The PDK used here is IHP SG13G2 with a modified .lib file: the timing, capacitance and power values were changed, while the .lef, .gds and wire RC files are unchanged. All results below are for the modified .lib, and differ from what the original PDK gives.

==> config.mk <==
export PLATFORM = ihp-sg13g2
export DESIGN_NAME = sobel_feeder
export DESIGN_NICKNAME = d
export VERILOG_FILES = /design/src/rtl/sobel_feeder_pkg.sv /design/src/rtl/sobel_line_buffer.sv /design/src/rtl/sobel_feeder.sv
export SDC_FILE = /design/constraint.sdc
export NUM_CORES = 1
export LEC_CHECK = 0
export BUFFER_PORTS_ARGS = -buffer_cell sg13g2_buf_2
export CORE_ASPECT_RATIO = 1.4
export CORE_MARGIN = 20
export CORE_UTILIZATION = 40
export CTS_BUF_LIST = sg13g2_buf_4
export CTS_CLUSTER_SIZE = 6
export DETAILED_ROUTE_END_ITERATION = 16
export GPL_TIMING_DRIVEN = 0
export HOLD_SLACK_MARGIN = 0.12
export LIB_FILES = /design/modified/sg13g2_stdcell_typ_1p20V_25C.lib
export SLEW_MARGIN = 20
export SYNTH_ARGS = -nofsm -noshare
export SYNTH_HDL_FRONTEND = slang
export SYNTH_SLANG_ARGS = --single-unit
==> constraint.sdc <==
create_clock -name clk_i -period 4.36 [get_ports clk_i]
set_clock_uncertainty 0.05 [all_clocks]
set_input_delay 1.09 -clock clk_i [delete_from_list [all_inputs] [get_ports clk_i]]
set_output_delay 1.09 -clock clk_i [all_outputs]
set_load 0.1 [all_outputs]
==> src/rtl/sobel_feeder_pkg.sv <==
// Shared types, defaults and window-geometry helpers for the sobel pixel feeder.
// The slot helpers map a 3x3 window slot (1..9) onto its column-major row/column.
package sobel_feeder_pkg;

   localparam int PIXEL_WIDTH_DEF = 8;
   localparam int IMG_WIDTH_DEF   = 16;
   localparam int IMG_HEIGHT_DEF  = 16;
   localparam int GAP_CYCLES_DEF  = 2;
   localparam int FIRST_SLOTS     = 10;
   localparam int NEXT_SLOTS      = 4;

   typedef enum logic [2:0] {
      IDLE,
      FILL,
      EMIT_FIRST,
      EMIT_NEXT,
      GAP,
      DONE
   } feeder_state_t;

   // Modulo-3 add for row indices into the three-row ring buffer.
   function automatic logic [1:0] ring_add(input logic [1:0] a, input logic [1:0] b);
      logic [2:0] s;
      s = {1'b0, a} + {1'b0, b};
      return (s >= 3'd3) ? 2'(s - 3'd3) : s[1:0];
   endfunction

   function automatic logic [1:0] first_row_off(input logic [3:0] slot);
      case (slot)
         4'd2, 4'd5, 4'd8: return 2'd1;
         4'd3, 4'd6, 4'd9: return 2'd2;
         default:          return 2'd0;
      endcase
   endfunction

   function automatic logic [1:0] first_col(input logic [3:0] slot);
      case (slot)
         4'd4, 4'd5, 4'd6: return 2'd1;
         4'd7, 4'd8, 4'd9: return 2'd2;
         default:          return 2'd0;
      endcase
   endfunction

endpackage

==> src/rtl/sobel_line_buffer.sv <==
// Three-row pixel store: one synchronous write port, one combinational read port.
// Contents are deliberately not reset; every location is written before it is read.
module sobel_line_buffer #(
   parameter int PIXEL_WIDTH = 8,
   parameter int IMG_WIDTH   = 16,
   localparam int CW         = $clog2(IMG_WIDTH)
) (
   input  logic                   clk_i,
   input  logic                   we,
   input  logic [1:0]             wr_row,
   input  logic [CW-1:0]          wr_col,
   input  logic [PIXEL_WIDTH-1:0] wr_data,
   input  logic [1:0]             rd_row,
   input  logic [CW-1:0]          rd_col,
   output logic [PIXEL_WIDTH-1:0] rd_data
);

   logic [PIXEL_WIDTH-1:0] mem [3][IMG_WIDTH];

   always_ff @(posedge clk_i) begin
      if (we) mem[wr_row][wr_col] <= wr_data;
   end

   assign rd_data = mem[rd_row][rd_col];

endmodule

==> src/rtl/sobel_feeder.sv <==
// Buffers a raster frame three rows at a time and replays each band as the
// serial window schedule of sobel_control (10 slots first window, 4 per next).
module sobel_feeder
   import sobel_feeder_pkg::*;
#(
   parameter int PIXEL_WIDTH = PIXEL_WIDTH_DEF,
   parameter int IMG_WIDTH   = IMG_WIDTH_DEF,
   parameter int IMG_HEIGHT  = IMG_HEIGHT_DEF,
   parameter int GAP_CYCLES  = GAP_CYCLES_DEF
) (
   input  logic                   clk_i,
   input  logic                   nreset_i,
   input  logic                   frame_start_i,
   input  logic [PIXEL_WIDTH-1:0] px_i,
   input  logic                   px_valid_i,
   output logic                   px_ready_o,
   output logic                   start_o,
   output logic [PIXEL_WIDTH-1:0] px_gray_o,
   output logic                   px_strobe_o,
   output logic                   frame_done_o,
   output logic                   busy_o
);

   localparam int CW = $clog2(IMG_WIDTH);
   localparam int HW = $clog2(IMG_HEIGHT);
   localparam int GW = $clog2(GAP_CYCLES + 1);

   localparam logic [CW-1:0] COL_LAST   = CW'(IMG_WIDTH - 1);
   localparam logic [CW-1:0] W_END      = CW'(IMG_WIDTH - 2);
   localparam logic [HW-1:0] H_END      = HW'(IMG_HEIGHT - 2);
   localparam logic [GW-1:0] GAP_LAST   = GW'(GAP_CYCLES - 1);
   localparam logic [3:0]    FIRST_LAST = 4'(FIRST_SLOTS - 1);
   localparam logic [3:0]    NEXT_LAST  = 4'(NEXT_SLOTS - 1);

   // px_ready_o is high exactly in FILL, so a transfer implies FILL.
   // Handshake: a pixel moves on a clock edge where px_valid_i & px_ready_o;
   // the source must hold px_i stable until then.
   feeder_state_t state_q, state_d;
   logic [CW-1:0] col_q, col_d, w_q, w_d;
   logic [1:0]    wr_row_q, wr_row_d, top_q, top_d, rows_left_q, rows_left_d;
   logic [3:0]    slot_q, slot_d;
   logic [GW-1:0] gap_q, gap_d;
   logic [HW-1:0] band_q, band_d;

   logic                   fire;
   logic [1:0]             rd_row;
   logic [CW-1:0]          rd_col;
   logic [PIXEL_WIDTH-1:0] rd_data;
   logic                   emit_d, strobe_d;
   logic [PIXEL_WIDTH-1:0] gray_d;

   assign fire = px_valid_i & px_ready_o;

   sobel_line_buffer #(
      .PIXEL_WIDTH (PIXEL_WIDTH),
      .IMG_WIDTH   (IMG_WIDTH)
   ) u_line_buffer (
      .clk_i   (clk_i),
      .we      (fire),
      .wr_row  (wr_row_q),
      .wr_col  (col_q),
      .wr_data (px_i),
      .rd_row  (rd_row),
      .rd_col  (rd_col),
      .rd_data (rd_data)
   );

   // State, counters and the output registers.
   always_ff @(posedge clk_i or negedge nreset_i) begin
      if (!nreset_i) begin
         state_q      <= IDLE;
         col_q        <= '0;
         w_q          <= '0;
         wr_row_q     <= '0;
         top_q        <= '0;
         rows_left_q  <= '0;
         slot_q       <= '0;
         gap_q        <= '0;
         band_q       <= '0;
         px_ready_o   <= 1'b0;
         start_o      <= 1'b0;
         px_gray_o    <= '0;
         px_strobe_o  <= 1'b0;
         frame_done_o <= 1'b0;
         busy_o       <= 1'b0;
      end else begin
         state_q      <= state_d;
         col_q        <= col_d;
         w_q          <= w_d;
         wr_row_q     <= wr_row_d;
         top_q        <= top_d;
         rows_left_q  <= rows_left_d;
         slot_q       <= slot_d;
         gap_q        <= gap_d;
         band_q       <= band_d;
         px_ready_o   <= (state_d == FILL);
         start_o      <= emit_d;
         px_gray_o    <= gray_d;
         px_strobe_o  <= strobe_d;
         frame_done_o <= (state_d == DONE);
         busy_o       <= (state_d != IDLE);
      end
   end

   always_comb begin
      state_d     = state_q;
      col_d       = col_q;
      w_d         = w_q;
      wr_row_d    = wr_row_q;
      top_d       = top_q;
      rows_left_d = rows_left_q;
      slot_d      = slot_q;
      gap_d       = gap_q;
      band_d      = band_q;
      case (state_q)
         IDLE: begin
            if (frame_start_i) begin
               state_d     = FILL;
               rows_left_d = 2'd3;
               top_d       = 2'd0;
               col_d       = '0;
               wr_row_d    = 2'd0;
               band_d      = '0;
            end
         end
         FILL: begin
            if (fire) begin
               if (col_q == COL_LAST) begin
                  col_d       = '0;
                  wr_row_d    = ring_add(wr_row_q, 2'd1);
                  rows_left_d = rows_left_q - 2'd1;
                  if (rows_left_q == 2'd1) begin
                     state_d = EMIT_FIRST;
                     slot_d  = 4'd0;
                  end
               end else begin
                  col_d = col_q + 1'b1;
               end
            end
         end
         EMIT_FIRST: begin
            if (slot_q == FIRST_LAST) begin
               slot_d = 4'd0;
               if (IMG_WIDTH == 3) begin
                  state_d = GAP;
                  gap_d   = '0;
               end else begin
                  state_d = EMIT_NEXT;
                  w_d     = CW'(1);
               end
            end else begin
               slot_d = slot_q + 4'd1;
            end
         end
         EMIT_NEXT: begin
            if (slot_q == NEXT_LAST) begin
               slot_d = 4'd0;
               w_d    = w_q + 1'b1;
               if ((w_q + 1'b1) == W_END) begin
                  state_d = GAP;
                  gap_d   = '0;
               end
            end else begin
               slot_d = slot_q + 4'd1;
            end
         end
         GAP: begin
            if (gap_q == GAP_LAST) begin
               band_d = band_q + 1'b1;
               if ((band_q + 1'b1) == H_END) begin
                  state_d = DONE;
               end else begin
                  // The incoming row lands in wr_row, which is the oldest row (old top).
                  state_d     = FILL;
                  rows_left_d = 2'd1;
                  top_d       = ring_add(top_q, 2'd1);
               end
            end else begin
               gap_d = gap_q + 1'b1;
            end
         end
         DONE:    state_d = IDLE;
         default: state_d = IDLE;
      endcase
   end

   // Outputs are computed from the next state so the registered copy lines up with it.
   always_comb begin
      emit_d   = (state_d == EMIT_FIRST) || (state_d == EMIT_NEXT);
      strobe_d = emit_d && (slot_d != 4'd0);
      rd_row   = top_d;
      rd_col   = '0;
      if (state_d == EMIT_FIRST) begin
         rd_row = ring_add(top_d, first_row_off(slot_d));
         rd_col = CW'(first_col(slot_d));
      end else if (state_d == EMIT_NEXT) begin
         rd_row = ring_add(top_d, slot_d[1:0] - 2'd1);
         rd_col = w_d + CW'(2);
      end
      gray_d = strobe_d ? rd_data : '0;
   end

endmodule

==> ihp-sg13g2_excerpts/config.mk <==
# Some lines of ihp-sg13g2/config.mk
# A value set with ?= is a default, which the design's own settings replace.
export DONT_USE_CELLS += \
sg13g2_lgcp_1 \
sg13g2_sighold \
sg13g2_slgcp_1 \
sg13g2_dfrbp_2
export IO_PLACER_V ?= Metal2
export IO_PLACER_H ?= Metal3
export MIN_ROUTING_LAYER    ?= Metal2
export MAX_ROUTING_LAYER    ?= Metal5
==> ihp-sg13g2_excerpts/tech.lef <==
# Some lines of ihp-sg13g2/lef/sg13g2_tech.lef
LAYER Metal2
  TYPE ROUTING ;
  DIRECTION VERTICAL ;
  PITCH 0.48 ;
  WIDTH 0.20 ;
END Metal2
LAYER Metal3
  TYPE ROUTING ;
  DIRECTION HORIZONTAL ;
  PITCH 0.42 ;
  WIDTH 0.20 ;
END Metal3
LAYER Metal4
  TYPE ROUTING ;
  DIRECTION VERTICAL ;
  PITCH 0.48 ;
  WIDTH 0.20 ;
END Metal4
LAYER Metal5
  TYPE ROUTING ;
  DIRECTION HORIZONTAL ;
  PITCH 0.42 ;
  WIDTH 0.20 ;
END Metal5
# Some lines of ihp-sg13g2/lef/sg13g2_stdcell.lef
SITE CoreSite
  CLASS CORE ;
  SIZE 0.48 BY 3.78 ;
END CoreSite
==> ihp-sg13g2_excerpts/setRC.tcl <==
# Some lines of ihp-sg13g2/setRC.tcl
# kohm/um and pF/um, for estimates until the routed wires are extracted.
set_layer_rc -layer Metal2 -resistance 2.53519E-03 -capacitance 1.69121E-04
set_layer_rc -layer Metal3 -resistance 1.54329E-03 -capacitance 1.82832E-04
set_layer_rc -layer Metal4 -resistance 6.31424E-04 -capacitance 1.66454E-04
set_layer_rc -layer Metal5 -resistance 6.84051E-04 -capacitance 8.57431E-05
set_wire_rc -signal -resistance 2.07259E-03 -capacitance 1.73072E-04
set_wire_rc -clock -resistance 2.48603E-03 -capacitance 1.44812E-04
==> ihp-sg13g2_excerpts/modified/cells.lib <==
/* Modified .lib (not the original IHP SG13G2 values) */
/* Excerpt of the modified library that the flow read. It holds, for a selection of cell families,
   the type with the most instances after synthesis (run 1). Some cells of the worst setup path
   after synthesis (run 1) are included. Some of that path's arcs have their delay table, with only
   the index points near the path's slews and loads. Where several tables fit an arc's edges, the
   slowest sets its delay; tables that set no delay on this path are left out. Further tables are
   examples, with their first few index points only. Other cells, attributes and tables are omitted.
   */
/* /design/modified/sg13g2_stdcell_typ_1p20V_25C.lib (modified) */
library (sg13g2_stdcell_typ_1p20V_25C) {
  delay_model : table_lookup;
  capacitive_load_unit (1,pf);
  leakage_power_unit : "1pW";
  time_unit : "1ns";
  voltage_unit : "1V";
  nom_voltage : 1.2;
  power_lut_template (POWER_7x7ds1) {
    variable_1 : input_transition_time;
    variable_2 : total_output_net_capacitance;
  }
  lu_table_template (TIMING_DELAY_7x7ds1) {
    variable_1 : input_net_transition;
    variable_2 : total_output_net_capacitance;
  }
  power_lut_template (passive_POWER_7x1ds1) {
    variable_1 : input_transition_time;
  }
  cell (sg13g2_a21oi_1) {
    area : 9.072;
    cell_leakage_power : 77.8444;
    pin (Y) {
      direction : "output";
      function : "!((A1*A2)+B1)";
      max_capacitance : 0.3;
    }
    pin (A1) {
      direction : "input";
      capacitance : 0.00316462;
    }
    pin (A2) {
      direction : "input";
      capacitance : 0.00320196;
    }
    pin (B1) {
      direction : "input";
      capacitance : 0.0030222;
    }
  }
  cell (sg13g2_a221oi_1) {
    area : 14.5152;
    pin (Y) {
      direction : "output";
      function : "!((A1*A2)+(B1*B2)+C1)";
      max_capacitance : 0.3;
      timing () {
        related_pin : "A2";
        timing_sense : negative_unate;
        timing_type : combinational;
        when : "(A1 * B1 * !B2 * !C1)";
        cell_rise (TIMING_DELAY_7x7ds1) {
          index_1 ("0.0186, 0.0966");
          index_2 ("0.001, 0.0234");
          values ( \
            "0.15658, 0.420128", \
            "0.196532, 0.46174" \
          );
        }
      }
    }
    pin (A1) {
      direction : "input";
      capacitance : 0.00311488;
    }
    pin (A2) {
      direction : "input";
      capacitance : 0.00315259;
    }
    pin (B1) {
      direction : "input";
      capacitance : 0.00307076;
    }
    pin (B2) {
      direction : "input";
      capacitance : 0.00317162;
    }
    pin (C1) {
      direction : "input";
      capacitance : 0.0029987;
    }
  }
  cell (sg13g2_and2_1) {
    area : 9.072;
    cell_leakage_power : 85.3182;
    pin (X) {
      direction : "output";
      function : "(A*B)";
      max_capacitance : 0.3;
    }
    pin (A) {
      direction : "input";
      capacitance : 0.00310192;
    }
    pin (B) {
      direction : "input";
      capacitance : 0.00309407;
    }
  }
  cell (sg13g2_and4_1) {
    area : 14.5152;
    pin (X) {
      direction : "output";
      function : "(A*B*C*D)";
      max_capacitance : 0.3;
      timing () {
        related_pin : "A";
        timing_sense : positive_unate;
        timing_type : combinational;
        cell_rise (TIMING_DELAY_7x7ds1) {
          index_1 ("0.0186, 0.0966, 0.174");
          index_2 ("0.001, 0.0234, 0.039");
          values ( \
            "0.103543, 0.178951, 0.220418", \
            "0.130913, 0.206946, 0.248339", \
            "0.153267, 0.230134, 0.271803" \
          );
        }
      }
    }
    pin (A) {
      direction : "input";
      capacitance : 0.00289112;
    }
    pin (B) {
      direction : "input";
      capacitance : 0.00304486;
    }
    pin (C) {
      direction : "input";
      capacitance : 0.00303925;
    }
    pin (D) {
      direction : "input";
      capacitance : 0.00304896;
    }
  }
  cell (sg13g2_buf_1) {
    area : 7.2576;
    cell_leakage_power : 47.4363;
    pin (X) {
      direction : "output";
      function : "A";
      max_capacitance : 0.3;
      internal_power () {
        related_pin : "A";
        rise_power (POWER_7x7ds1) {
          index_1 ("0.0186, 0.0966, 0.174");
          index_2 ("0.001, 0.0234");
          values ( \
            "0.00954308, 0.0102278", \
            "0.00908989, 0.00965111", \
            "0.00915334, 0.00956504" \
          );
        }
      }
    }
    pin (A) {
      direction : "input";
      capacitance : 0.00181071;
    }
  }
  cell (sg13g2_buf_4) {
    area : 14.5152;
    pin (X) {
      direction : "output";
      function : "A";
      max_capacitance : 1.2;
      timing () {
        related_pin : "A";
        timing_sense : positive_unate;
        timing_type : combinational;
        cell_fall (TIMING_DELAY_7x7ds1) {
          index_1 ("0.0186, 0.0966, 0.174, 0.3294");
          index_2 ("0.001, 0.0936, 0.156");
          values ( \
            "0.0580735, 0.117781, 0.150715", \
            "0.0928559, 0.153501, 0.186581", \
            "0.115808, 0.178394, 0.211444", \
            "0.148469, 0.215559, 0.248724" \
          );
        }
      }
    }
    pin (A) {
      direction : "input";
      capacitance : 0.00296172;
    }
  }
  cell (sg13g2_dfrbpq_1) {
    area : 48.9888;
    cell_leakage_power : 372.677;
    pin (Q) {
      direction : "output";
      function : "IQ";
      max_capacitance : 0.3;
      timing () {
        related_pin : "CLK";
        timing_sense : non_unate;
        timing_type : rising_edge;
        cell_rise (TIMING_DELAY_7x7ds1) {
          index_1 ("0.0186, 0.0966, 0.174");
          index_2 ("0.001, 0.0234");
          values ( \
            "0.115671, 0.163951", \
            "0.143473, 0.192179", \
            "0.162468, 0.211085" \
          );
        }
      }
    }
    pin (CLK) {
      direction : "input";
      capacitance : 0.00240962;
      internal_power () {
        rise_power (passive_POWER_7x1ds1) {
          index_1 ("0.0186, 0.0966, 0.174");
          values ( \
            "0.0160179, 0.0154577, 0.015496" \
          );
        }
      }
    }
    pin (D) {
      direction : "input";
      capacitance : 0.00123507;
    }
    pin (RESET_B) {
      direction : "input";
      capacitance : 0.00442539;
    }
    ff (IQ,IQN) {
      clear : "RESET_B'";
      clocked_on : "CLK";
      next_state : "D";
    }
  }
  cell (sg13g2_inv_1) {
    area : 5.4432;
    cell_leakage_power : 39.692;
    pin (Y) {
      direction : "output";
      function : "!(A)";
      max_capacitance : 0.3;
      timing () {
        related_pin : "A";
        timing_sense : negative_unate;
        timing_type : combinational;
        cell_rise (TIMING_DELAY_7x7ds1) {
          index_1 ("0.0186, 0.0966");
          index_2 ("0.001, 0.0234, 0.039");
          values ( \
            "0.0172743, 0.0713134, 0.107635", \
            "0.0334601, 0.106998, 0.144767" \
          );
        }
      }
    }
    pin (A) {
      direction : "input";
      capacitance : 0.00278143;
    }
  }
  cell (sg13g2_mux2_1) {
    area : 18.144;
    cell_leakage_power : 162.584;
    pin (X) {
      direction : "output";
      function : "(!S*A0)+(S*A1)";
      max_capacitance : 0.3;
      internal_power () {
        related_pin : "S";
        rise_power (POWER_7x7ds1) {
          index_1 ("0.0186, 0.0966");
          index_2 ("0.001, 0.0234, 0.039");
          values ( \
            "0.014069, 0.0146589, 0.0147015", \
            "0.0139274, 0.0144874, 0.014578" \
          );
        }
      }
    }
    pin (A0) {
      direction : "input";
      capacitance : 0.0030308;
    }
    pin (A1) {
      direction : "input";
      capacitance : 0.00314422;
    }
    pin (S) {
      direction : "input";
      capacitance : 0.00550484;
    }
  }
  cell (sg13g2_mux4_1) {
    area : 38.1024;
    pin (X) {
      direction : "output";
      function : "(A0*(!S0*!S1))+(A1*(S0*!S1))+(A2*(!S0*S1))+(A3*(S0*S1))";
      max_capacitance : 0.3;
      timing () {
        related_pin : "S0";
        timing_sense : negative_unate;
        timing_type : combinational;
        when : "(A2 * !A3 * S1)";
        cell_fall (TIMING_DELAY_7x7ds1) {
          index_1 ("0.0966, 0.174, 0.3294");
          index_2 ("0.001, 0.0234, 0.039");
          values ( \
            "0.178165, 0.239576, 0.270229", \
            "0.197361, 0.258704, 0.289025", \
            "0.225604, 0.286803, 0.317001" \
          );
        }
      }
    }
    pin (A0) {
      direction : "input";
      capacitance : 0.00303282;
    }
    pin (A1) {
      direction : "input";
      capacitance : 0.00300812;
    }
    pin (A2) {
      direction : "input";
      capacitance : 0.00303134;
    }
    pin (A3) {
      direction : "input";
      capacitance : 0.00309866;
    }
    pin (S0) {
      direction : "input";
      capacitance : 0.00899117;
    }
    pin (S1) {
      direction : "input";
      capacitance : 0.00546967;
    }
  }
  cell (sg13g2_nand2_1) {
    area : 7.2576;
    cell_leakage_power : 42.2477;
    pin (Y) {
      direction : "output";
      function : "!(A*B)";
      max_capacitance : 0.3;
    }
    pin (A) {
      direction : "input";
      capacitance : 0.00268391;
    }
    pin (B) {
      direction : "input";
      capacitance : 0.00276965;
    }
  }
  cell (sg13g2_nand4_1) {
    area : 10.8864;
    pin (Y) {
      direction : "output";
      function : "!(A*B*C*D)";
      max_capacitance : 0.3;
      timing () {
        related_pin : "D";
        timing_sense : negative_unate;
        timing_type : combinational;
        cell_fall (TIMING_DELAY_7x7ds1) {
          index_1 ("0.0186, 0.0966, 0.174");
          index_2 ("0.001, 0.0234");
          values ( \
            "0.115309, 0.362637", \
            "0.151224, 0.403079", \
            "0.175835, 0.435676" \
          );
        }
      }
    }
    pin (A) {
      direction : "input";
      capacitance : 0.00267006;
    }
    pin (B) {
      direction : "input";
      capacitance : 0.00279962;
    }
    pin (C) {
      direction : "input";
      capacitance : 0.00281704;
    }
    pin (D) {
      direction : "input";
      capacitance : 0.00278939;
    }
  }
  cell (sg13g2_nor2_1) {
    area : 7.2576;
    cell_leakage_power : 64.6803;
    pin (Y) {
      direction : "output";
      function : "!(A+B)";
      max_capacitance : 0.3;
      timing () {
        related_pin : "A";
        timing_sense : negative_unate;
        timing_type : combinational;
        cell_rise (TIMING_DELAY_7x7ds1) {
          index_1 ("0.0186, 0.0966, 0.174");
          index_2 ("0.001, 0.0234");
          values ( \
            "0.0536933, 0.221334", \
            "0.0839816, 0.261171", \
            "0.100439, 0.295931" \
          );
        }
      }
    }
    pin (A) {
      direction : "input";
      capacitance : 0.00249336;
    }
    pin (B) {
      direction : "input";
      capacitance : 0.00239363;
    }
  }
  cell (sg13g2_o21ai_1) {
    area : 9.072;
    cell_leakage_power : 67.1192;
    pin (Y) {
      direction : "output";
      function : "!((A1+A2)*B1)";
      max_capacitance : 0.3;
      timing () {
        related_pin : "A1";
        timing_sense : negative_unate;
        timing_type : combinational;
        cell_rise (TIMING_DELAY_7x7ds1) {
          index_1 ("0.0186, 0.0966, 0.174");
          index_2 ("0.001, 0.0234, 0.039");
          values ( \
            "0.0855571, 0.286243, 0.42366", \
            "0.122046, 0.327721, 0.4655", \
            "0.145772, 0.363219, 0.501503" \
          );
        }
      }
    }
    pin (A1) {
      direction : "input";
      capacitance : 0.00360756;
    }
    pin (A2) {
      direction : "input";
      capacitance : 0.00357444;
    }
    pin (B1) {
      direction : "input";
      capacitance : 0.0034343;
    }
  }
  cell (sg13g2_or4_1) {
    area : 14.5152;
    cell_leakage_power : 76.9476;
    pin (X) {
      direction : "output";
      function : "(A+B+C+D)";
      max_capacitance : 0.3;
      timing () {
        related_pin : "A";
        timing_sense : positive_unate;
        timing_type : combinational;
        cell_rise (TIMING_DELAY_7x7ds1) {
          index_1 ("0.0186, 0.0966, 0.174");
          index_2 ("0.001, 0.0234");
          values ( \
            "0.051338, 0.104265", \
            "0.0840788, 0.13689", \
            "0.106703, 0.160453" \
          );
        }
      }
    }
    pin (A) {
      direction : "input";
      capacitance : 0.00253609;
    }
    pin (B) {
      direction : "input";
      capacitance : 0.00244721;
    }
    pin (C) {
      direction : "input";
      capacitance : 0.0024151;
    }
    pin (D) {
      direction : "input";
      capacitance : 0.00233464;
    }
  }
  cell (sg13g2_tiehi) {
    area : 7.2576;
    cell_leakage_power : 26.7104;
    pin (L_HI) {
      direction : "output";
      function : "1";
    }
  }
  cell (sg13g2_xnor2_1) {
    area : 14.5152;
    cell_leakage_power : 120.756;
    pin (Y) {
      direction : "output";
      function : "!(A^B)";
      max_capacitance : 0.3;
      timing () {
        related_pin : "A";
        timing_sense : non_unate;
        timing_type : combinational;
        cell_rise (TIMING_DELAY_7x7ds1) {
          index_1 ("0.0186, 0.0966, 0.174");
          index_2 ("0.001, 0.0234");
          values ( \
            "0.0674512, 0.231155", \
            "0.101603, 0.271043", \
            "0.122819, 0.305495" \
          );
        }
      }
    }
    pin (A) {
      direction : "input";
      capacitance : 0.00657749;
    }
    pin (B) {
      direction : "input";
      capacitance : 0.00595332;
    }
  }
}
(results with the modified .lib)
# [Use of the excerpt's cells after synthesis (run 1)]
[synth_cells_by_type] lib_cell="mux2_1" count=427 total_area_um2=7747.5
[synth_cells_by_type] lib_cell="dfrbpq_1" count=423 total_area_um2=20722.3
[synth_cells_by_type] lib_cell="buf_1" count=155 total_area_um2=1124.9
[synth_cells_by_type] lib_cell="nor2_1" count=140 total_area_um2=1016.1
[synth_cells_by_type] lib_cell="o21ai_1" count=114 total_area_um2=1034.2
[synth_cells_by_type] lib_cell="nand2_1" count=108 total_area_um2=783.8
[synth_cells_by_type] lib_cell="a21oi_1" count=61 total_area_um2=553.4
[synth_cells_by_type] lib_cell="inv_1" count=55 total_area_um2=299.4
[synth_cells_by_type] lib_cell="a221oi_1" count=54 total_area_um2=783.8
[synth_cells_by_type] lib_cell="nand4_1" count=42 total_area_um2=457.2
[synth_cells_by_type] lib_cell="buf_4" count=35 total_area_um2=508.0
[synth_cells_by_type] lib_cell="mux4_1" count=29 total_area_um2=1105.0
[synth_cells_by_type] lib_cell="and2_1" count=21 total_area_um2=190.5
[synth_cells_by_type] lib_cell="and4_1" count=8 total_area_um2=116.1
[synth_cells_by_type] lib_cell="or4_1" count=8 total_area_um2=116.1
[synth_cells_by_type] lib_cell="xnor2_1" count=4 total_area_um2=58.1
[synth_cells_by_type] lib_cell="tiehi" count=1 total_area_um2=7.3
[synth_cells_by_type] lib_cell="other types (22)" count=351 total_area_um2=3813.1
[synth_cells_by_type] lib_cell="total" count=2036 total_area_um2=40436.7

# [Cell delays on the worst setup path before layout (run 1)]
# Ideal clock, no wire load.
[synth_path_start] path_type="in2reg" input_arrival_ns=1.0900
[synth_path_arcs] lib_cell="and4_1" arc="A->X" edges="rise->rise" input_slew_ns=0.0000 fanout=1 output_load_pF=0.0031 arc_delay_ns=0.1040 out_arrival_ns=1.1940
[synth_path_arcs] lib_cell="buf_4" arc="A->X" edges="rise->rise" input_slew_ns=0.0413 fanout=8 output_load_pF=0.0225 arc_delay_ns=0.0936 out_arrival_ns=1.2876
[synth_path_arcs] lib_cell="nand4_1" arc="B->Y" edges="rise->fall" input_slew_ns=0.0375 fanout=1 output_load_pF=0.0021 arc_delay_ns=0.1195 out_arrival_ns=1.4071
[synth_path_arcs] lib_cell="buf_2" arc="A->X" edges="fall->fall" input_slew_ns=0.0925 fanout=3 output_load_pF=0.0120 arc_delay_ns=0.1027 out_arrival_ns=1.5098
[synth_path_arcs] lib_cell="a221oi_1" arc="A1->Y" edges="fall->rise" input_slew_ns=0.0314 fanout=1 output_load_pF=0.0021 arc_delay_ns=0.1605 out_arrival_ns=1.6703
[synth_path_arcs] lib_cell="buf_2" arc="A->X" edges="rise->rise" input_slew_ns=0.1289 fanout=4 output_load_pF=0.0162 arc_delay_ns=0.1185 out_arrival_ns=1.7888
[synth_path_arcs] lib_cell="buf_8" arc="A->X" edges="rise->rise" input_slew_ns=0.0449 fanout=10 output_load_pF=0.0259 arc_delay_ns=0.0729 out_arrival_ns=1.8617
[synth_path_arcs] lib_cell="nand2b_1" arc="A_N->Y" edges="rise->rise" input_slew_ns=0.0256 fanout=2 output_load_pF=0.0060 arc_delay_ns=0.0970 out_arrival_ns=1.9587
[synth_path_arcs] lib_cell="nand4_1" arc="D->Y" edges="rise->fall" input_slew_ns=0.0679 fanout=1 output_load_pF=0.0028 arc_delay_ns=0.1585 out_arrival_ns=2.1172
[synth_path_arcs] lib_cell="buf_4" arc="A->X" edges="fall->fall" input_slew_ns=0.1038 fanout=9 output_load_pF=0.0267 arc_delay_ns=0.1119 out_arrival_ns=2.2291
[synth_path_arcs] lib_cell="nand2_1" arc="B->Y" edges="fall->rise" input_slew_ns=0.0350 fanout=1 output_load_pF=0.0031 arc_delay_ns=0.0531 out_arrival_ns=2.2822
[synth_path_arcs] lib_cell="buf_4" arc="A->X" edges="rise->rise" input_slew_ns=0.0407 fanout=5 output_load_pF=0.0133 arc_delay_ns=0.0863 out_arrival_ns=2.3685
[synth_path_arcs] lib_cell="buf_4" arc="A->X" edges="rise->rise" input_slew_ns=0.0295 fanout=10 output_load_pF=0.0358 arc_delay_ns=0.0978 out_arrival_ns=2.4662
[synth_path_arcs] lib_cell="buf_8" arc="A->X" edges="rise->rise" input_slew_ns=0.0488 fanout=10 output_load_pF=0.0317 arc_delay_ns=0.0768 out_arrival_ns=2.5430
[synth_path_arcs] lib_cell="buf_4" arc="A->X" edges="rise->rise" input_slew_ns=0.0284 fanout=10 output_load_pF=0.0521 arc_delay_ns=0.1096 out_arrival_ns=2.6527
[synth_path_arcs] lib_cell="buf_2" arc="A->X" edges="rise->rise" input_slew_ns=0.0631 fanout=10 output_load_pF=0.0898 arc_delay_ns=0.1938 out_arrival_ns=2.8465
[synth_path_arcs] lib_cell="mux4_1" arc="S0->X" edges="rise->fall" input_slew_ns=0.1776 fanout=1 output_load_pF=0.0031 arc_delay_ns=0.2038 out_arrival_ns=3.0503
[synth_path_arcs] lib_cell="a221oi_1" arc="A2->Y" edges="fall->rise" input_slew_ns=0.0309 fanout=1 output_load_pF=0.0032 arc_delay_ns=0.1888 out_arrival_ns=3.2391
[synth_path_arcs] lib_cell="a221oi_1" arc="A2->Y" edges="rise->fall" input_slew_ns=0.1483 fanout=1 output_load_pF=0.0012 arc_delay_ns=0.1392 out_arrival_ns=3.3782
[synth_capture] arrival_time_ns=3.3782 t_required_ns=4.2030 slack_ns=0.8247

(results with the modified .lib)
==> results of run 1 <==
critical path, stage by stage:
cell,delay (ps)
buf_2,60
and4_1,140
buf_8,90
nand3_1,130
a221oi_1,250
buf_2,130
buf_1,70
o21ai_1,110
a221oi_1,210
buf_2,120
buf_1,60
a21o_1,90
buf_4,100
buf_2,90
buf_2,150
nor3_1,90
a22oi_1,150
nand3_1,230
o21ai_1,630
a221oi_1,350
a21oi_1,230
path summary, 6_finish.rpt:
check / startpoint / to / depth (start not counted)
max: px_valid_i / px_gray_o[1]$_DFF_PN0_ / 21
min: u_line_buffer.mem[2][54]$_DFFE_PP_ / u_line_buffer.mem[2][54]$_DFFE_PP_ / 1
max reg2reg: state_q[0]$_DFF_PN0_ / px_gray_o[1]$_DFF_PN0_ / 23
min reg2reg: u_line_buffer.mem[2][54]$_DFFE_PP_ / u_line_buffer.mem[2][54]$_DFFE_PP_ / 1
max in group asynchronous: nreset_i / band_q[1]$_DFFE_PN0P_ / 4
min in group asynchronous: nreset_i / px_gray_o[3]$_DFF_PN0_ / 2
cell usage after synthesis:
library cell / instances
mux2_1: 427
buf_2: 55
buf_4: 35
a22oi_1: 21
xnor2_1: 4
nor4_1: 23
nor2_1: 140
nor3_1: 66
nor4_2: 1
nand3b_1: 24
dfrbpq_1: 423
mux4_1: 29
nand2_2: 4
and2_1: 21
nand4_1: 42
o21ai_1: 114
a221oi_1: 54
nand2_1: 108
nor2_2: 3
or4_1: 8
a21oi_2: 6
nand2b_2: 1
buf_1: 155
inv_1: 55
nor2b_2: 1
and4_1: 8
buf_8: 15
xor2_1: 1
or2_1: 8
a21oi_1: 61
nand3_1: 41
and3_1: 12
a21o_1: 26
tiehi: 1
inv_2: 1
nor3_2: 2
nand2b_1: 21
or3_1: 6
nor2b_1: 13
routing by layer:
layer	track usage	part of all wire	up-vias
Metal5	0	0.0018	-
Metal2	0.266	0.46	8835
Metal1	-	-	8578
Metal4	0.0501	0.16	54
Metal3	0.156	0.38	1139
what timing repair did:
action                     in CTS  in global routing
cloned                          0                  0
pin swaps                      23                 40
setup endpoints to repair       8                  7
gates resized for setup        68                 48
setup buffers                  17                 17
registers in the layout, indices dropped and copies added (netlist names):
| register | count |
|---|---|
| u_line_buffer.mem | 384 |
| px_ready_o | 1 |
| slot_q | 4 |
| px_strobe_o | 1 |
| band_q | 4 |
| w_q | 4 |
| busy_o | 1 |
| px_gray_o | 8 |
| state_q | 3 |
| wr_row_q | 2 |
| frame_done_o | 1 |
| col_q | 4 |
| top_q | 2 |
| gap_q | 2 |
| rows_left_q | 2 |
metrics by stage:
| step | power [W] | TNS (ps) | instances |
|---|---|---|---|
| final | 0.0173 | 0 | 2749 |
| after floorplan | 0.0134 | 0 | 2419 |
| after CTS | 0.0170 | 0 | 2734 |
| after global routing | 0.0178 | -10.0 | 2749 |
| after detailed placement | 0.0146 | -9720 | 2576 |
| after global placement | 0.0143 | -1390 | 2435 |
kinds of logic after synthesis:
| logic type | share of synthesized area |
|---|---|
| compound gates | 0.0746 |
| simple gates | 0.123 |
| xor+xnor | 0.00179 |
| other cells | 0.000179 |
| mux | 0.219 |
| flops | 0.512 |
| buf+inv | 0.0691 |
where the power goes:
group	internal, W	switching, W
sequential	0.00978	0.000380
combinational	0.00278	0.00206
clock	0.00141	0.000933
layout make-up:
| cell class | instances | share of cell area |
|---|---|---|
| Sequential cell | 423 | 0.442 |
| Multi-Input combinational cell | 1296 | 0.362 |
| Tie cell | 384 | 0.0595 |
| Buffer | 258 | 0.0546 |
| Timing Repair Buffer | 190 | 0.0394 |
| Clock buffer | 97 | 0.0301 |
| Inverter | 56 | 0.00655 |
| Clock inverter | 45 | 0.00546 |
==> metrics.txt, run 1 <==
Filler Cell Count=5665; gr ovfl total=0; Setup WS post-layout=30.2 ps; post-DP HPWL=88.8 mm; Metal4 Wirelength=17.8 mm; most common cell after layout, fill and taps aside=mux2_1; Num CTS Buffers=96; Placeable Area=99400 sq um; WL/cell=41.1 microns; hold buffer count at cts=0; Tap Count=0; Reg area=20700 sq um; share of cells above drive strength 1=0.108; Max Slew Vio Count=0; CP Class=input pin to flop; Metal3 routed WL=42.9 mm; commonest non-fill, non-tap cells in the layout=427 x mux2_1, 423 x dfrbpq_1, 384 x tiehi; vias in the first global route=18300; P_leak=1710 nW; Post-DP Area=44400 sq um; initial core utilization=0.407; Total Routing Usage GR=0.114; P&R area growth vs syn=15.8%; leading area contributor after synthesis=dfrbpq_1; Avg Vias per Cell=6.77; final RePlAce weighted congestion=0.537; Clock Latency Late Sink=440 ps; #FFs+latches synth=423; first-pass GRT wire length=158 mm; Min Hold Slack=184 ps; Placement Setup Slack=-1600 ps; post-route ant nets=0; Metal2 WL=52.2 mm; Worst Path Required=4610 ps; slew margin rel.=0.713; FF-to-FF setup slack=180 ps; ANT cells=0; PortBufs=16; I/O pins=25; max-cap violations=0; Pre-antenna DRT Iters=5; Peak Freq=231 MHz; CTS tree=done; final setup fails=0; fin crit period=4330 ps; peak supply drop=7.07 mV; CP Max Fanout=8; Post-Syn Area=40400 sq um; NumNets Final=2717; Yosys top cell area share=0.512; dominant cells by area after synthesis=dfrbpq_1 51%, mux2_1 19%, buf_1 2.8%; Final Util=0.471; Clock transition at path regs=40 ps; Max clock buf depth=3; Mapped Avg Cell Area=19.9 sq um; outcome=finished, violations left; crit start category=input pin; synth unique cells=39; post-route cell area=46800 sq um; area of the multi-input gates=17000 sq um; die width=309 microns; unrepaired setup endpoints after global routing=true; CTS Root Cell=buf_4; Sink Count=423; vias=18600; Routed WL=113 mm; failing checks=max-fanout violations; worst-margin pin slew=720 ps; Mapped Cells=2036; Tcrit/Tclk final=0.993; Setup crit end kind=flop; Ys Warns=1; # DRC=0; H-tree depth=4; final hold violations=0; largest net degree at the start of global routing=17; initial antenna violation count=2; P per Cell Area=370 nW/um^2; max-fanout violation count=1; sequential area share after synthesis=0.512; die area=128000 sq um; Hold Crit Class=flop to flop; Worst EP arrival=4580 ps; initial detailed-routing violation count=1645; # rows=98; Die Ht=416 microns
No activity file was read; power rests on OpenSTA's default activity.
==> run 2, diff against run 1 <==
Settings changed: CORE_ASPECT_RATIO 1.4 to 1.5.
(results with the modified .lib)
==> run 2 against run 1 <==
Net effect:
- the run still ends with max-fanout violations unresolved
- worst setup slack worse by 27 ps
- hold slack worse by 1.4 ps
- via count down 0.59%
- first-iteration DRC count down 11%
- critical path depth down 1
- non-clock buffer count up 7
- power up 1.6%
- fmax down 0.62%
- sequential share of layout area down 0.26 points
- core utilization about the same
==> metrics.txt, run 2 (synthesis gave the netlist of run 1 again) <==
CP Max Fanout=8 (unchanged); Tap Count=0 (unchanged); Filler Cell Count=5808 (+2.5%); Hold Crit Class=flop to flop; initial core utilization=0.405 (-0.00220); final cell count without fillers=2775 (+0.95%); most common cell after layout, fill and taps aside=mux2_1; Sink Count=423 (unchanged); I/O pins=25 (unchanged); Die Ht=429 microns (+3.2%); share of cells above drive strength 1=0.115 (+0.00659); Largest register FFs=384 (unchanged); NumNets Final=2726 (+0.33%); Routed WL=115 mm (+1.4%); Max clock buf depth=3 (unchanged); Largest Register=u_line_buffer.mem; post-DP HPWL=90.9 mm (+2.3%); vias=18500 (-0.59%); hold buffer count at cts=0 (unchanged); Setup crit end kind=flop; outcome=finished, violations left; largest net degree at the start of global routing=17 (unchanged); Worst EP arrival=4600 ps (+20 ps); Max Slew Vio Count=0 (unchanged); CTS Root Cell=buf_4; Avg Vias per Cell=6.67 (-1.5%); WL/cell=41.3 microns (+0.45%); fin crit period=4360 ps (+26.8 ps); Placeable Area=99900 sq um (+0.54%); gr ovfl total=0 (unchanged); worst-margin pin slew=678 ps (-42.0 ps); first-pass GRT wire length=160 mm (+0.96%); Pre-antenna DRT Iters=5 (unchanged); P_leak=1710 nW (-0.23%); P&R area growth vs syn=16.5%; Post-DP Area=44400 sq um (about the same); Peak Freq=230 MHz (-0.62%); vias in the first global route=18200 (-0.36%); CTS tree=done; post-route ant nets=0 (unchanged); initial detailed-routing violation count=1460 (-11%); Num CTS Buffers=98 (+2.1%); commonest non-fill, non-tap cells in the layout=427 x mux2_1, 423 x dfrbpq_1, 384 x tiehi; Clock Latency Late Sink=440 ps (about the same); die width=300 microns (-3.0%); leading registers by flop count=u_line_buffer.mem (384), px_gray_o (8); die area=129000 sq um (+0.13%); post-route cell area=47100 sq um (+0.60%); CP Class=input pin to flop; crit start category=input pin; P per Cell Area=374 nW/um^2 (+1.0%); Total Routing Usage GR=0.116 (+0.00132); Inst Count DP=2577 (+0.039%); Tcrit/Tclk final=0.999 (+0.00616); Clock transition at path regs=40 ps (about the same); failing checks=max-fanout violations; Worst Path Required=4600 ps (about the same); final hold violations=0 (unchanged); max-fanout violation count=1 (unchanged); H-tree depth=4 (unchanged); initial antenna violation count=1 (-1); final RePlAce weighted congestion=0.570 (+6.2%); max-cap violations=0 (unchanged); final setup fails=0 (unchanged); # DRC=0 (unchanged); slew margin rel.=0.730 (+0.0167); peak supply drop=6.81 mV (-3.7%); PortBufs=16 (unchanged); # rows=102 (+4.1%)
[run 2: cell count changes in the layout (fill, tap and decap cells not counted), sizes merged]
cell | before | now
antennanp | 0 | 1
buf | 545 | 568
inv | 101 | 103
[run 2: final cells by class]
cell class                      instances  area, sq um  share of cell area
Antenna cell                            1         5.44            0.000116
Clock inverter                         47          270             0.00574
Multi-Input combinational cell       1296        17000               0.360
Inverter                               56          310             0.00658
Clock buffer                          113         1640              0.0348
Timing Repair Buffer                  197         1890              0.0402
Tie cell                              384         2790              0.0591
Sequential cell                       423        20700               0.440
Buffer                                258         2530              0.0536
[run 2: per-layer routing]
layer   global-route usage  wire length [microns]  vias to the layer above
Metal1                   -                      -                     8604
Metal3               0.147                  41000                     1078
Metal5                   0                    259                        -
Metal4              0.0497                  17800                       42
Metal2               0.286                  55500                     8773
[run 2: per-stage QoR]
stage / util / setup slack [ps] / hold WS, ps / TNS, ps / total power, W
after global routing: 0.471 / -49.1 / 188 / -72.1 / 0.0181
after detailed placement: 0.444 / -1520 / 175 / -9770 / 0.0147
after CTS: 0.468 / 1.95 / 183 / 0 / 0.0173
final: 0.472 / 3.38 / 183 / 0 / 0.0176
after global placement: 0.434 / -323 / 174 / -1250 / 0.0144
after floorplan: - / 825 / 168 / 0 / 0.0134
[run 2: worst paths after layout]
path / from / endpoint / slack [ps] / cells after the start
max in group asynchronous: nreset_i / band_q[1]$_DFFE_PN0P_ / 2710 / 5
worst min-delay path: u_line_buffer.mem[0][62]$_DFFE_PP_ / u_line_buffer.mem[0][62]$_DFFE_PP_ / 180 / 1
min in group asynchronous: nreset_i / rows_left_q[0]$_DFFE_PN0P_ / 860 / 2
worst max-delay path: frame_start_i / px_gray_o[1]$_DFF_PN0_ / 3 / 20
worst max register to register: state_q[0]$_DFF_PN0_ / px_gray_o[1]$_DFF_PN0_ / 160 / 22
worst min register to register: u_line_buffer.mem[0][62]$_DFFE_PP_ / u_line_buffer.mem[0][62]$_DFFE_PP_ / 180 / 1
[run 2: timing repair]
action / CTS / global route
pin swaps: 31 / 35
hold endpoints to repair: 0 / 0
setup endpoints to repair: 8 / 8
gates cloned: 0 / 0
setup buffers: 32 / 8
resized for setup: 73 / 44
[run 2: worst max-delay path: stages]
cell	delay, ps
buf_2	60
or2_1	50
buf_1	100
nand2_2	170
a22oi_1	300
a21oi_1	170
a221oi_1	270
buf_1	150
buf_1	70
buf_1	60
a21o_1	130
buf_4	100
buf_2	90
buf_2	150
nor3_1	90
a22oi_1	120
nand3_1	190
o21ai_1	630
a221oi_1	370
a21oi_1	250
[run 2: where the power goes]
group          internal (W)  total (W)  switching, W
Sequential          0.00978     0.0102      0.000383
Clock               0.00163    0.00259      0.000958
Combinational       0.00279    0.00488       0.00209
==> run 3, diff against run 2 <==
Settings changed: SYNTH_HIERARCHICAL from default to 1.
(results with the modified .lib)
==> run 3 against run 2 <==
Net effect:
- synthesized area decreased by 4.7%
- cell area is 6.6% lower
- clock-buffer cell count fell by 16
- sequential power shrank 26%
- the run still ends with max-fanout violations unresolved
- global-route usage down 1.6 points
- highest routed layer unchanged
- register-to-register slack better by 110 ps
- largest power group unchanged
- critical path depth increased by 2
==> metrics.txt, run 3 <==
Mapped Avg Cell Area=24.0 sq um (+21%); Placeable Area=94700 sq um (-5.3%); ANT cells=0 (-1); uppermost layer routed=Metal5; FF-to-FF setup slack=270 ps (+110 ps); PortBufs=16 (unchanged); die width=293 microns (-2.1%); Clock Latency Late Sink=430 ps (about the same); Hold Crit Class=flop to flop; sequential area share after synthesis=0.538 (+0.0253); dominant cells by area after synthesis=dfrbpq_1 54%, mux2_1 22%, mux4_1 5.8%; Die Ht=420 microns (-2.2%); gr ovfl total=0 (unchanged); Setup WS post-layout=57.4 ps (+54.0 ps); # DRC=0 (unchanged); slowest stage delay, CP=380 ps (-250 ps); Tcrit/Tclk final=0.987 (-0.0124); Yosys top cell area share=0.538 (+0.0253); initial detailed-routing violation count=1027 (-30%); CTS tree=done; Mapped Cells=1605 (-21%); worst-margin pin slew=587 ps (-91.3 ps); CP Max Fanout=8 (unchanged); Buf/Inv on CP=9 (+1); synth unique cells=42 (+7.7%); max-fanout violation count=1 (unchanged); post-DP HPWL=73.2 mm (-19%); Pre-antenna DRT Iters=4 (-1); Tap Count=0 (unchanged); H-tree depth=4 (unchanged); crit start category=input pin; slowest CP cell=o21ai_1; Metal2 WL=52.0 mm (-6.4%); first-pass GRT wire length=132 mm (-18%); commonest non-fill, non-tap cells in the layout=459 x mux2_1, 423 x dfrbpq_1, 384 x tiehi; Ys Warns=4 (+3); Placement Setup Slack=-1260 ps (+260 ps); peak supply drop=2.74 mV (-60%); CP Class=input pin to flop; Commonest cells post-synth=459 x mux2_1, 423 x dfrbpq_1, 71 x nor2_1; most common cell after layout, fill and taps aside=mux2_1; Worst Path Required=4640 ps (+40 ps); vias in the first global route=14900 (-18%); initial core utilization=0.407 (+0.00244); Metal3 routed WL=35.4 mm (-14%); vias=14800 (-20%); largest net degree at the start of global routing=17 (unchanged); outcome=finished, violations left; Max clock buf depth=3 (unchanged); Setup crit end kind=flop; WL/cell=42.0 microns (+1.7%); Worst EP arrival=4590 ps (about the same); I/O pins=25 (unchanged); crit-path cells=buf_2 -> nand2_2 -> or4_1 -> a21o_1 -> a21oi_2 -> buf_8 -> buf_1 -> nor3_2 -> nor4_2 -> o21ai_1 -> a221oi_1 -> o21ai_1 -> buf_4 -> inv_1 -> buf_8 -> buf_4 -> buf_4 -> buf_2 -> mux4_1 -> o21ai_1 -> a21oi_2 -> and2_1; slew margin rel.=0.766 (+0.0364); Largest register FFs=384 (unchanged); Max Slew Vio Count=0 (unchanged); final RePlAce weighted congestion=0.490 (-14%); P_leak=1660 nW (-3.2%); Num CTS Buffers=94 (-4.1%); final setup fails=0 (unchanged); Setup TNS=0 ps (unchanged); CTS Root Cell=buf_4; Largest Register=u_line_buffer/mem; Clock transition at path regs=40 ps (about the same); #FFs+latches synth=423 (unchanged); hold buffer count at cts=0 (unchanged); post-route ant nets=0 (unchanged); max-cap violations=0 (unchanged); initial antenna violation count=3 (+2); P per Cell Area=227 nW/um^2 (-39%); Top FF cell, synth=dfrbpq_1; die area=123000 sq um (-4.2%); Metal4 Wirelength=6.73 mm (-62%); Peak Freq=232 MHz (+1.3%); NumNets Final=2223 (-18%); cell with the most instances after synthesis=mux2_1; failing checks=max-fanout violations; share of cells above drive strength 1=0.146 (+0.0313); leading area contributor after synthesis=dfrbpq_1; # rows=99 (-2.9%); P&R area growth vs syn=14.2%; Routed WL=94.2 mm (-18%); crit-path leading delay family=compound AO/OA/AOI/OAI gates; final hold violations=0 (unchanged); leading registers by flop count=u_line_buffer/mem (384), px_gray_o (8); Total Routing Usage GR=0.0991 (-0.0164); Post-Syn Area=38500 sq um (-4.7%); fin crit period=4300 ps (-54.0 ps); Sink Count=423 (unchanged); Avg Vias per Cell=6.58 (-1.3%)
## run 3: cell types whose count changed after synthesis, sizes merged, moves of 44 or more
cell   delta
nor2     -64
mux2     +48
buf      -89
nand2    -55
nor3     -44
o21ai    -74
## run 3: what timing repair did
action / in CTS / in global routing
setup buffers: 2 / 10
gates resized for setup: 34 / 13
endpoints found under the setup margin: 8 / 8
pin swaps: 16 / 22
## run 3: cell type report
type                            count  area [sq um]
Inverter                           19           114
Sequential cell                   423         20700
Timing Repair Buffer              127          1070
Tie cell                          384          2790
Fill cell                        5312         50600
Multi-Input combinational cell    991         15400
Clock inverter                     30           171
Buffer                            171          2320
Clock buffer                       97          1410
## run 3: path summary, 6_finish.rpt
| kind | startpoint | cells after the start | endpoint |
|---|---|---|---|
| max in group asynchronous | nreset_i | 4 | w_q[3]$_DFF_PN0_ |
| min in group asynchronous | nreset_i | 1 | px_strobe_o$_DFF_PN0_ |
| min reg2reg | gap_q[1]$_DFFE_PN0P_ | 1 | gap_q[1]$_DFFE_PN0P_ |
| max reg2reg | gap_q[0]$_DFFE_PN0P_ | 23 | px_gray_o[3]$_DFF_PN0_ |
| min | gap_q[1]$_DFFE_PN0P_ | 1 | gap_q[1]$_DFFE_PN0P_ |
| max | px_valid_i | 22 | px_gray_o[3]$_DFF_PN0_ |
## run 3: stage by stage
stage	utilization	cells	total power, W	hold WS, ps	instance area [sq um]
2_1_floorplan	-	1988	0.00773	156	41300
3_3_place_gp	0.438	2004	0.00778	163	41500
3_5_place_dp	0.446	2103	0.00780	173	42200
4_1_cts	0.464	2232	0.0100	182	43900
5_1_grt	0.465	2242	0.0102	190	44000
6_report	0.465	2242	0.0100	179	44000
## run 3: routing by layer
metal   global-route usage  vias to the layer above
Metal3               0.133                      563
Metal2               0.267                     7173
Metal5                   0                        -
Metal1                   -                     7014
Metal4              0.0106                        7
## run 3: kinds of logic (layout without fill, tap and decap cells)
kind of cell | count (synthesis) | count (layout) | synth area share
AND/OR/NAND/NOR | 303 | 303 | 0.0735
XOR/XNOR | 9 | 9 | 0.00339
AO/OA/AOI/OAI | 145 | 145 | 0.0391
multiplexers | 534 | 534 | 0.283
other | 1 | 384 | 0.000188
flip-flops | 423 | 423 | 0.538
buffers and inverters | 190 | 444 | 0.0633
## run 3: where the power goes
| part | switching, W | internal (W) |
|---|---|---|
| clock network | 0.000901 | 0.00139 |
| logic | 0.000117 | 0.0000249 |
| registers | 0.00000141 | 0.00757 |
